==> config.mk <==
export PLATFORM = ihp-sg13g2
export DESIGN_NAME = serial_add_seq
export DESIGN_NICKNAME = d
export VERILOG_FILES = /design/src/rtl/serial_add_seq.sv
export SDC_FILE = /design/constraint.sdc
export NUM_CORES = 1
export LEC_CHECK = 0
export CORE_MARGIN = 24
export CORE_UTILIZATION = 55
export CTS_CLUSTER_SIZE = 4
export DETAILED_ROUTE_END_ITERATION = 6
export DONT_BUFFER_PORTS = 1
export MAX_ROUTING_LAYER = Metal4
export PLACE_DENSITY_LB_ADDON = 0.2
export SETUP_SLACK_MARGIN = 0.2
export SLEW_MARGIN = 20
export SYNTH_ARGS = -nofsm -noshare
export SYNTH_HDL_FRONTEND = slang
export SYNTH_SLANG_ARGS = --single-unit
==> constraint.sdc <==
create_clock -name CLKIN -period 1.2 [get_ports CLKIN]
set_input_delay 0.36 -clock CLKIN [delete_from_list [all_inputs] [get_ports CLKIN]]
set_output_delay 0.36 -clock CLKIN [all_outputs]
set_load 0.02 [all_outputs]
==> src/rtl/serial_add_seq.sv <==
// rtl/serial_add_seq.sv - bit-serial adder sequencer around one shared full-adder cell
//
// Adds two N-bit unsigned operands plus a carry-in, one bit per clock, LSB first,
// using a single one-bit full-adder cell. Result is {COUT, O} = A + B + CIN.
//
// Ports:
//   CLKIN    in   1  clock, rising edge
//   RESETN   in   1  asynchronous active-low reset
//   A, B     in   N  operands, sampled on accept
//   CIN      in   1  carry-in, sampled on accept
//   I_VALID  in   1  request handshake valid
//   I_READY  out  1  request handshake ready (IDLE and out of reset)
//   O        out  N  registered sum, valid while O_VALID
//   COUT     out  1  registered carry-out, valid while O_VALID
//   O_VALID  out  1  result handshake valid (HOLD)
//   O_READY  in   1  result handshake ready
module serial_add_seq #(
    parameter int N = 8
) (
    input  logic         CLKIN,
    input  logic         RESETN,
    input  logic [N-1:0] A,
    input  logic [N-1:0] B,
    input  logic         CIN,
    input  logic         I_VALID,
    output logic         I_READY,
    output logic [N-1:0] O,
    output logic         COUT,
    output logic         O_VALID,
    input  logic         O_READY
);

    localparam int CW = (N > 1) ? $clog2(N) : 1;
    localparam logic [CW-1:0] CNT_LAST = CW'(N - 1);

    localparam logic [1:0] ST_IDLE = 2'd0;
    localparam logic [1:0] ST_RUN  = 2'd1;
    localparam logic [1:0] ST_HOLD = 2'd2;

    logic [1:0]    state_q, state_d;
    logic [N-1:0]  a_sr_q, a_sr_d;
    logic [N-1:0]  b_sr_q, b_sr_d;
    logic          c_q, c_d;
    logic [N-1:0]  s_sr_q, s_sr_d;
    logic [CW-1:0] cnt_q, cnt_d;
    logic [N-1:0]  o_q, o_d;
    logic          cout_q, cout_d;
    logic          rst_sync_q;

    logic          cell_sum;
    logic          cell_carry;
    logic [N-1:0]  s_shift;

    // The shared one-bit add cell: sum from a 3-input XOR, carry as majority.
    assign cell_sum   = a_sr_q[0] ^ b_sr_q[0] ^ c_q;
    assign cell_carry = (a_sr_q[0] & b_sr_q[0]) | (a_sr_q[0] & c_q) | (b_sr_q[0] & c_q);

    // New sum bit enters at the MSB so that after N shifts bit 0 sits at the LSB.
    // Built this way rather than with a concatenation so N = 1 stays legal.
    always_comb begin
        s_shift        = s_sr_q >> 1;
        s_shift[N-1]   = cell_sum;
    end

    always_comb begin
        state_d = state_q;
        a_sr_d  = a_sr_q;
        b_sr_d  = b_sr_q;
        c_d     = c_q;
        s_sr_d  = s_sr_q;
        cnt_d   = cnt_q;
        o_d     = o_q;
        cout_d  = cout_q;
        case (state_q)
            ST_IDLE: begin
                // rst_sync_q keeps the first edge after reset release from accepting.
                if (I_VALID && rst_sync_q) begin
                    a_sr_d  = A;
                    b_sr_d  = B;
                    c_d     = CIN;
                    cnt_d   = '0;
                    state_d = ST_RUN;
                end
            end
            ST_RUN: begin
                s_sr_d = s_shift;
                c_d    = cell_carry;
                a_sr_d = a_sr_q >> 1;
                b_sr_d = b_sr_q >> 1;
                cnt_d  = cnt_q + CW'(1);
                if (cnt_q == CNT_LAST) begin
                    o_d     = s_shift;
                    cout_d  = cell_carry;
                    state_d = ST_HOLD;
                end
            end
            ST_HOLD: begin
                if (O_READY) begin
                    state_d = ST_IDLE;
                end
            end
            default: begin
                state_d = ST_IDLE;
            end
        endcase
    end

    always_ff @(posedge CLKIN or negedge RESETN) begin
        if (!RESETN) begin
            rst_sync_q <= 1'b0;
            state_q    <= ST_IDLE;
            a_sr_q     <= '0;
            b_sr_q     <= '0;
            c_q        <= 1'b0;
            s_sr_q     <= '0;
            cnt_q      <= '0;
            o_q        <= '0;
            cout_q     <= 1'b0;
        end else begin
            rst_sync_q <= 1'b1;
            state_q    <= state_d;
            a_sr_q     <= a_sr_d;
            b_sr_q     <= b_sr_d;
            c_q        <= c_d;
            s_sr_q     <= s_sr_d;
            cnt_q      <= cnt_d;
            o_q        <= o_d;
            cout_q     <= cout_d;
        end
    end

    assign I_READY = (state_q == ST_IDLE) && rst_sync_q;
    assign O_VALID = (state_q == ST_HOLD);
    assign O       = o_q;
    assign COUT    = cout_q;

endmodule

* Yosys cells after proc, flatten, opt, wreduce, memory -nomap -nowiden *
Cells that the tools add are included.

storage, ports and cells
  output and inout bits = 11
  logic and storage cells = 42
  register bits after elaboration = 40
  input port bits = 21

operators by class
  equality and inequality tests = 6
  bitwise logic cells = 7
  mux-type cells = 12
  reductions and logical operators = 7
  add/subtract/negate cells = 1

operators by type and width
  cell                                                   number
  case mux 8 bit (2 select lines)                        2
  2-to-1 mux 8 bit                                       2
  2-to-1 mux 2 bit                                       3
  case mux 2 bit (3 select lines)                        1
  case mux 3 bit (2 select lines)                        1
  inequality test 2 bit, second input constant           2
  AND reduction 2 bit                                    2
  adder 3 x 1 -> 3 bit, second input constant            1
  bitwise AND 1 bit                                      3
  equality test 3 bit, second input constant             1
  2-to-1 mux 3 bit                                       1
  AND reduction 3 bit                                    1
  equality test 2 x 1 -> 1 bit, second input constant    1
  equality test 2 bit, second input constant             1
  logical AND 1 bit                                      2
  logical NOT 2 bit                                      1
  inequality test 2 x 1 -> 1 bit, second input constant  1
  bitwise OR 1 bit                                       2
  case mux 1 bit (2 select lines)                        1
  nonzero test 2 bit                                     1
  XOR 1 bit                                              2
  2-to-1 mux 1 bit                                       1

* Logic depth before layout (Yosys ltp) *
Gate-level depths: netlist of the first run.

  word-level depth = 4
  gate-level depth with buffers = 5
  depth with buffers taken out = 3

* Least setup slack after synthesis of the first run *
Ideal clock, no wire load.

  path type = input-to-reg
  from = input I_VALID
  to = register a_sr_q[0]
  cell stages on the path = 4
  data required time = 1078 ps
  arrival = 870 ps
  setup time = 122 ps
  slack = 208 ps
  path buffers = 1
  path through = a21oi_2 -> nor2_2 -> buf_8 -> mux2_1

on the way
  cells in the longest elaborated chain, start to end = 3

ends and longest elaborated chain
  item                                    line  text
  start, declared                         25    input logic I_VALID,
  logical AND 1 bit                       77    if (I_VALID && rst_sync_q) begin
  inequality test 2 bit (no source line)  --
  AND reduction 2 bit (no source line)    --
  end signal, assigned                    122   a_sr_q <= a_sr_d;
  end, declared                           41    logic [N-1:0] a_sr_q, a_sr_d;

No other way between the ends.
A chain may end at the register's enable or synchronous reset.

* Final worst setup path of the first run *
  from = register state_q[0]
  to = output I_READY

on the way
  cells in the longest elaborated chain, start to end = 2

ends and longest elaborated chain
  item                    line  text
  start, declared         40    logic [1:0] state_q, state_d;
  start signal, assigned  121   state_q <= state_d;
  logical NOT 2 bit       132   assign I_READY = (state_q == ST_IDLE) && rst_sync_q;
  logical AND 1 bit       132
  end, declared           26    output logic I_READY,

No other way between the ends.

==> results of run 1 <==
==> where the power goes <==
group / internal [mW] / total [mW] / switching (mW)
registers: 2.60 / 2.95 / 0.347
logic: 0.973 / 1.48 / 0.505
clock network: 0.277 / 0.550 / 0.273
==> cell usage in the layout (no fill, tap or decap) <==
| cell type | Yosys | routed |
|---|---|---|
| o21ai_1 | 7 | 7 |
| a221oi_1 | 1 | 1 |
| a21o_1 | 1 | 1 |
| and3_1 | 1 | 1 |
| mux2_1 | 45 | 45 |
| nand2b_2 | 1 | 1 |
| inv_1 | 7 | 8 |
| a21oi_2 | 1 | 1 |
| nor2_2 | 1 | 1 |
| nor2b_1 | 2 | 1 |
| tiehi | 1 | 1 |
| nand2_1 | 4 | 4 |
| nand4_1 | 2 | 2 |
| dfrbpq_2 | 0 | 3 |
| xnor2_1 | 2 | 2 |
| buf_2 | 0 | 1 |
| nor3_1 | 2 | 1 |
| nor3_2 | 0 | 1 |
| mux2_2 | 1 | 1 |
| nand2b_1 | 4 | 4 |
| nor2_1 | 2 | 2 |
| a21oi_1 | 3 | 3 |
| or2_1 | 2 | 2 |
| dfrbpq_1 | 39 | 36 |
| buf_4 | 2 | 10 |
| buf_1 | 1 | 12 |
| nor2b_2 | 1 | 2 |
| buf_8 | 2 | 4 |
| and2_1 | 2 | 2 |
| or2_2 | 1 | 1 |
==> critical path, stage by stage (launching register included) <==
cell and delay, ps:
dfrbpq_2 200, buf_8 80, nor3_2 70, buf_2 120
==> metrics by stage <==
stage          instance area (µm²)  power (mW)
6_report                      3550        4.98
5_1_grt                       3550        5.26
4_1_cts                       3480        4.94
3_5_place_dp                  3270        4.32
3_3_place_gp                  3270        4.25
2_1_floorplan                 3320        4.13
==> cell families after synthesis <==
family | count (synthesis) | share of synthesized area (%)
flip-flops | 39 | 57.6
multiplexers | 46 | 25.2
AND/OR/NAND/NOR | 25 | 7.11
other | 1 | 0.219
buffers and inverters | 13 | 5.03
XOR/XNOR | 2 | 0.875
AO/OA/AOI/OAI | 13 | 3.99
==> flip-flops by register name, indices dropped and copies added (netlist names), 2 cells and up <==
signal,cells
O,8
state_q,2
a_sr_q,8
b_sr_q,8
cnt_q,3
s_sr_q,7
==> routing by layer <==
metal / GRT usage, % / share of wire [%] / up-vias
Metal1: - / - / 556
Metal4: 0 / 0.53 / 0
Metal3: 7.24 / 44 / 8
Metal5: - / 0 / -
Metal2: 10.9 / 55 / 451
==> final timing paths <==
kind,start,end,slack [ps],depth (start not counted)
worst max-delay path,state_q[0]$_DFFE_PN0P_,I_READY,160,3
worst min-delay path,RESETN,rst_sync_q$_DFF_PN0_,240,0
worst max register to register,state_q[0]$_DFFE_PN0P_,a_sr_q[3]$_DFFE_PN0P_,220,6
worst min register to register,b_sr_q[7]$_DFFE_PN0P_,b_sr_q[7]$_DFFE_PN0P_,320,2
max in group asynchronous,RESETN,O[0]$_DFFE_PN0P_,920,0
min in group CLKIN,O_READY,state_q[1]$_DFFE_PN0P_,280,2
==> layout make-up <==
cell class / instances / area [µm²] / share of cell area [%]
Sequential cell: 39 / 1920 / 54.0
Multi-Input combinational cell: 86 / 1240 / 35.1
Timing Repair Buffer: 18 / 205 / 5.78
Clock buffer: 9 / 131 / 3.68
Inverter: 7 / 38.1 / 1.07
Tie cell: 1 / 7.26 / 0.205
Clock inverter: 1 / 5.44 / 0.153
==> repair_timing <==
| action | in CTS | in global routing |
|---|---|---|
| setup endpoints to repair | 3 | 28 |
| setup buffers | 4 | 4 |
| cloned | 0 | 0 |
| pin swaps | 1 | 0 |
| gates resized for setup | 9 | 5 |
| hold buffers | 0 | 0 |
==> results by group, run 1 <==
Place
  • Routability cong.: 0.595
  • # port buffers: 0
  • Placed insts: 143
  • DP Worst Slack: 201 ps
  • Post-DP HPWL: 3570 µm

Cells and area
  • Nets: 183
  • Area Growth Syn to Fin: 6.89%
  • Antenna cells: 0
  • Post-route insts no fill: about 160
  • Share of cells above drive strength 1: 16.1%
  • Core Util, Final: between 60% and 70%
  • Fillers: 272

Clock network
  • Clock Tree Root: buf_4
  • CTS max path bufs: 2
  • Clk sink count: 39
  • Clock Latency Late Sink: 220 ps
  • TritonCTS clock tree: done
  • H-tree levels: 3
  • CTS Buf Count: 9
  • Clk slew on worst S/H paths: 40 ps

Critical path
  • CP Launch Type: flop
  • Crit path DAT: 680 ps
  • Crit-path max FO: 3
  • Crit path kind: flop to primary output
  • Req. time, crit path: 840 ps
  • Worst setup EP type: primary output

STA
  • Fmax: between 900 and 1000 MHz
  • Final Max Slew Viols: 0
  • Max_slew headroom: 93.4%
  • Hold_ws: 239 ps
  • Min cycle time layout: 1040 ps
  • Final hold violation count: 0
  • Setup TNS: 0 ps
  • Clock Skews: 4.41 ps
  • Final Cycle Share: 86.6%
  • Worst-Margin Slew: 166 ps
  • Final setup fails: 0
  • Setup slack after layout: 161 ps
  • RSZ-0062 raised after global routing: yes
  • Max-fanout violation count: 0

Logic synthesis
  • Area share of the largest cell type after synthesis: a little under three fifths
  • Yosys reg bits: 39
  • Sequential share of the synthesized area: 57.6%
  • Most used DFF post-synth: dfrbpq_1
  • YS warnings: 1
  • Most common library cells after synthesis: 45 x mux2_1, 39 x dfrbpq_1, 7 x inv_1, 7 x o21ai_1
  • Cell taking the most area after synthesis: dfrbpq_1
  • Synthesized area: between 0.003 and 0.004 mm²
  • Library cells used by synthesis: 28
  • Most numerous cell in the Yosys netlist: mux2_1
  • Synth Area per Inst: 23.9 µm²
  • Cells after Synth: ~140
  • Top cells by area, synth: dfrbpq_1 58%, mux2_1 25%, o21ai_1 1.9%, buf_8 1.4%, buf_16 1.4%
  • Syn_nets: 160

Drt
  • Routed WL: ~4900 µm
  • DRC viols: 0
  • Metal2 WL: 2690 µm
  • First-pass iteration count of the detailed router: 3
  • Wire length on Metal4: approximately 26 µm
  • Metal3 Wirelength: 2150 µm
  • Number of DRC markers in iteration 0: 36
  • Post-route ant nets: 0
  • Vias per cell: 6.30
  • Via count: 1015
  • Wirelength per Cell: 30.2 µm

Hold path
  • Worst Hold Class: input pin to asynchronous set/reset pin

Floorplan
  • Die Height: 126 µm
  • Tapcells: 0
  • Die width: 126 µm
  • Core Area: 0.00555 mm²
  • Die area: roughly 0.016 mm²
  • Initial Utilization: 59.8%
  • Row count: 19
  • I/O Pins: 32

GRT
  • First-pass GRT wire length: 7570 µm
  • Largest net degree at the start of global routing: 40
  • Total track usage: 6.14%
  • Vias in the first global route: 1127
  • GRT overflow: 0
  • Antenna violations before repair: 0

Outcome
  • Status: complete, no violations

Pwr
  • PwrDens: between 1000 and 1500 mW/mm²
  • Leakage: 146 nW
  • Largest vdd supply drop: 6.85 mV

Job
  • Maxcap violations: 0
No activity file was read; power rests on OpenSTA's default activity.
==> run 2: changes to the inputs <==
--- a/config.mk
+++ b/config.mk
@@ -11,4 +11,5 @@
 export DETAILED_ROUTE_END_ITERATION = 6
 export DONT_BUFFER_PORTS = 1
+export HOLD_SLACK_MARGIN = 0.15
 export MAX_ROUTING_LAYER = Metal4
 export PLACE_DENSITY_LB_ADDON = 0.2
==> constraint.sdc (replaced) <==
create_clock -name CLKIN -period 1.2 [get_ports CLKIN]
set_input_delay 0.36 -clock CLKIN [delete_from_list [all_inputs] [get_ports CLKIN]]
set_output_delay 0.36 -clock CLKIN [all_outputs]
set_load 0.05 [all_outputs]
==> results by group, run 2 (synthesized netlist as in run 1, its figures left out) <==
Outcome
  • Status: complete, no violations

GRT
  • Vias in the first global route: 1111
  • Largest net degree at the start of global routing: 40
  • GRT overflow: 0
  • Busiest grt layer: Metal2
  • Metal4 global-route usage: 0%
  • GR Layer Usage Metal2: 10.8%
  • Metal3 GRT Util: 7.24%
  • Antenna violations before repair: 0
  • Total track usage: 6.13%
  • First-pass GRT wire length: 7400 µm

Job
  • Maxcap violations: 0

Critical path
  • Crit path kind: flop to primary output
  • Worst setup EP type: primary output
  • Crit path DAT: 720 ps
  • Req. time, crit path: 840 ps
  • CP Launch Type: flop
  • Worst reg2reg setup slack: 210 ps
  • Crit-path max FO: 3

Clock network
  • Clk slew on worst S/H paths: 40 ps
  • Cts hold-fix bufs: 0
  • H-tree levels: 3
  • Clock Tree Root: buf_4
  • Clock Latency Late Sink: 220 ps
  • TritonCTS clock tree: done
  • CTS max path bufs: 2
  • CTS Buf Count: 9
  • Clk sink count: 39

Place
  • # port buffers: 0
  • DP Worst Slack: 161 ps
  • Routability cong.: 0.597
  • Post-DP HPWL: 3460 µm
  • Placed insts: 142

Cells and area
  • Commonest non-fill, non-tap cell in the layout: mux2_1
  • Antenna cells: 0
  • Most frequent cells in the layout: 45 x mux2_1, 36 x dfrbpq_1, 12 x buf_4
  • Fillers: between 200 and 300
  • Area Growth Syn to Fin: 5.85%
  • Share of cells above drive strength 1: 18.6%
  • Nets: 178
  • Post-route insts no fill: 156

Drt
  • Number of DRC markers in iteration 0: 41
  • Post-route ant nets: 0
  • Routed WL: 4700 µm
  • DRC viols: 0
  • Via count: 993
  • Wirelength per Cell: 30.1 µm
  • First-pass iteration count of the detailed router: 4
  • Vias per cell: about 6.4

Floorplan
  • Die width: 126 µm
  • Die area: between 0.015 and 0.02 mm²
  • Tapcells: 0
  • I/O Pins: 32
  • Initial Utilization: 59.8%
  • Die Height: 126 µm
  • Core Area: 0.00555 mm²
  • Row count: 19

STA
  • Final Cycle Share: 89.8%
  • Final hold violation count: 0
  • Final setup fails: 0
  • RSZ-0062 raised after global routing: yes
  • Setup slack after layout: 122 ps
  • Max-fanout violation count: 0
  • Fmax: 927 MHz
  • Final Max Slew Viols: 0
  • Setup TNS: 0 ps
  • Worst-Margin Slew: 252 ps
  • Clock Skews: 5.86 ps
  • Max_slew headroom: 89.9%
  • Min cycle time layout: around 1100 ps

Hold path
  • Worst Hold Class: input pin to asynchronous set/reset pin

Pwr
  • Leakage: 152 nW
  • PwrDens: 1440 mW/mm²
  • Largest vdd supply drop: about 7.3 mV
run 2: cell count changes in the layout (fill, tap and decap cells not counted):
cell and change:
buf_2 +1, buf_8 -1, and2_1 -1, and2_2 +1, buf_4 +2, buf_1 -7
run 2: what timing repair did:
item | CTS | global route
gates resized for setup | 9 | 4
pin swaps | 1 | 0
endpoints found under the setup margin | 13 | 24
setup buffers | 2 | 2
run 2: through the flow:
| stage | hold slack, ps | total power [mW] | util, % | area [µm²] |
|---|---|---|---|---|
| floorplan | 277 | 4.30 | - | 3330 |
| global placement | 300 | 4.44 | 59.3 | 3290 |
| detailed placement | 310 | 4.49 | 59.3 | 3290 |
| CTS | 242 | 5.09 | 62.8 | 3480 |
| global route | 221 | 5.33 | 63.3 | 3510 |
| finish | 238 | 5.06 | 63.3 | 3510 |
run 2: power breakdown:
part	internal [mW]	switching [mW]
Sequential	2.60	0.503
Combinational	0.939	0.470
Clock	0.277	0.272
Total	3.82	1.24
run 2: final timing paths:
check / from / end / cells past startpoint
min in group CLKIN: O_READY / state_q[1]$_DFFE_PN0P_ / 2
max: state_q[1]$_DFFE_PN0P_ / I_READY / 3
max in group asynchronous: RESETN / O[0]$_DFFE_PN0P_ / 0
min: RESETN / a_sr_q[5]$_DFFE_PN0P_ / 0
max reg2reg: state_q[1]$_DFFE_PN0P_ / b_sr_q[6]$_DFFE_PN0P_ / 5
min reg2reg: b_sr_q[1]$_DFFE_PN0P_ / b_sr_q[1]$_DFFE_PN0P_ / 1
run 2: layout make-up:
class / instances / area (µm²) / area share [%]
Timing Repair Buffer: 13 / 169 / 4.80
Clock buffer: 9 / 131 / 3.72
Sequential cell: 39 / 1920 / 54.5
Inverter: 7 / 38.1 / 1.08
Multi-Input combinational cell: 86 / 1250 / 35.5
Clock inverter: 1 / 5.44 / 0.155
Tie cell: 1 / 7.26 / 0.207
run 2: critical path: stages (launching register included):
cell and delay (ps):
dfrbpq_2 210, buf_8 80, nor3_2 90, buf_8 120
run 2: routing by layer:
metal   vias up  routed length (µm)
Metal5        -                   0
Metal2      437                2540
Metal1      547                   -
Metal3        9                2110
Metal4        0                  51
==> run 3: changes to the inputs <==
Settings changed: CTS_CLUSTER_DIAMETER set to 200.
Clock period 1.2 ns to 1.3 ns, I/O delays scaled along.
==> results by group, run 3 (synthesized netlist as in run 1, its figures left out) <==
Outcome
  • Status: complete, no violations

Critical path
  • Crit path kind: flop to primary output
  • FF-to-FF path depth: 5
  • CP Launch Type: flop
  • Crit path capture: I_READY
  • Worst reg2reg setup slack: 270 ps
  • Crit path DAT: 720 ps
  • Worst setup EP type: primary output
  • Worst Setup SP: state_q[1]$_DFFE_PN0P_
  • R2r startpoint: state_q[1]$_DFFE_PN0P_
  • Reg2reg end: b_sr_q[6]$_DFFE_PN0P_
  • Req. time, crit path: 910 ps
  • Crit-path max FO: 4

Clock network
  • Clk slew on worst S/H paths: about 40 ps
  • Clk sink count: 39
  • CTS max path bufs: 2
  • Cts hold-fix bufs: 0
  • Clock Latency Late Sink: 220 ps
  • H-tree levels: 3
  • CTS Buf Count: 9
  • Clock Tree Root: buf_4
  • TritonCTS clock tree: done

Cells and area
  • Fillers: ~260
  • Area of the multi-input gates: 0.00124 mm²
  • Nets: roughly 180
  • Reg area: 0.00191 mm²
  • Most frequent cells in the layout: 45 x mux2_1, 37 x dfrbpq_1, 10 x buf_4
  • Antenna cells: 0
  • Area Growth Syn to Fin: 6.01%
  • Post-route cell area: between 0.003 and 0.004 mm²
  • Share of cells above drive strength 1: 16.4%
  • Commonest non-fill, non-tap cell in the layout: mux2_1

Floorplan
  • Die area: ~0.016 mm²
  • Initial Utilization: between 50 and 60%
  • Row count: 19
  • Core Area: approximately 0.0056 mm²
  • Die Height: about 130 µm
  • Tapcells: 0
  • I/O Pins: 32
  • Die width: 126 µm

GRT
  • GRT overflow: 0
  • Largest net degree at the start of global routing: 40
  • Total track usage: 6.19%
  • Vias in the first global route: between 1000 and 1500
  • Antenna violations before repair: 0
  • First-pass GRT wire length: 7380 µm

Job
  • Maxcap violations: 0

Drt
  • Metal3 Wirelength: 2230 µm
  • DRC viols: 0
  • Metal2 WL: 2510 µm
  • Wirelength per Cell: 30.1 µm
  • Vias per cell: 6.48
  • Number of DRC markers in iteration 0: 36
  • Wire length on Metal4: 58 µm
  • Via count: approximately 1000
  • First-pass iteration count of the detailed router: 4
  • Post-route ant nets: 0
  • Routed WL: 4790 µm

STA
  • Max-fanout violation count: 0
  • Min cycle time layout: between 1000 and 1500 ps
  • Final Cycle Share: 85.5%
  • Final Max Slew Viols: 0
  • Worst-Margin Slew: 246 ps
  • Fmax: about 900 MHz
  • Setup TNS: 0 ps
  • Final setup fails: 0
  • Max_slew headroom: 90.2%
  • RSZ-0062 raised after global routing: yes
  • Final hold violation count: 0
  • Clock Skews: around 4.7 ps

Pwr
  • PwrDens: 1340 mW/mm²
  • Largest vdd supply drop: 6.59 mV
  • Leakage: 151 nW

Place
  • # port buffers: 0
  • Post-DP HPWL: 3440 µm
  • Placed cell area: 0.00329 mm²
  • Routability cong.: between 0.6 and 0.7

Hold path
  • Worst Hold Class: input pin to asynchronous set/reset pin
## run 3: cell count changes in the layout (fill, tap and decap cells not counted)
cell	delta
dfrbpq_2	-1
buf_1	+4
buf_4	-2
buf_2	+1
and2_1	+1
dfrbpq_1	+1
and2_2	-1
## run 3: final cells by class
class | instances | share of cell area, %
Timing Repair Buffer | 16 | 5.05
Clock buffer | 9 | 3.71
Tie cell | 1 | 0.206
Clock inverter | 1 | 0.155
Sequential cell | 39 | 54.4
Inverter | 7 | 1.08
Multi-Input combinational cell | 86 | 35.4
## run 3: what timing repair did
item                                    4_1_cts  5_1_grt
endpoints found under the setup margin        2       22
setup buffers                                 2        5
gates resized for setup                       7        2
pin swaps                                     1        1
## run 3: layer usage
metal / global-route usage (%) / share of wire [%] / up-vias
Metal5: - / 0 / -
Metal4: 0 / 1.2 / 0
Metal3: 7.06 / 46 / 8
Metal2: 11.2 / 52 / 473
Metal1: - / - / 549
## run 3: worst min-delay path by stage
stage	cells past startpoint	start	endpoint
5_1_grt	0	RESETN	a_sr_q[7]$_DFFE_PN0P_
3_3_place_gp	2	a_sr_q[7]$_DFFE_PN0P_	a_sr_q[7]$_DFFE_PN0P_
6_report	0	RESETN	a_sr_q[7]$_DFFE_PN0P_
3_5_place_dp	2	b_sr_q[7]$_DFFE_PN0P_	b_sr_q[7]$_DFFE_PN0P_
2_1_floorplan	2	a_sr_q[7]$_DFFE_PN0P_	a_sr_q[7]$_DFFE_PN0P_
4_1_cts	0	RESETN	rst_sync_q$_DFF_PN0_
## run 3: worst max-delay path, stage by stage (launching register included)
cell      delay (ps)
dfrbpq_2         210
buf_8             80
nor3_2            90
buf_8            120
## run 3: power by group
group	switching (mW)	internal, mW
registers	0.473	2.40
clock network	0.256	0.256
logic	0.453	0.868
total	1.18	3.53
## run 3: per-stage QoR
stage	util, %	setup WS (ps)	total power [mW]	hold slack, ps	cells
detailed placement	59.2	206	4.14	304	142
global route	63.4	112	4.96	247	159
floorplan	-	249	3.97	277	139
CTS	62.7	182	4.70	268	154
global placement	59.2	235	4.09	301	142
finish	63.4	189	4.71	266	159
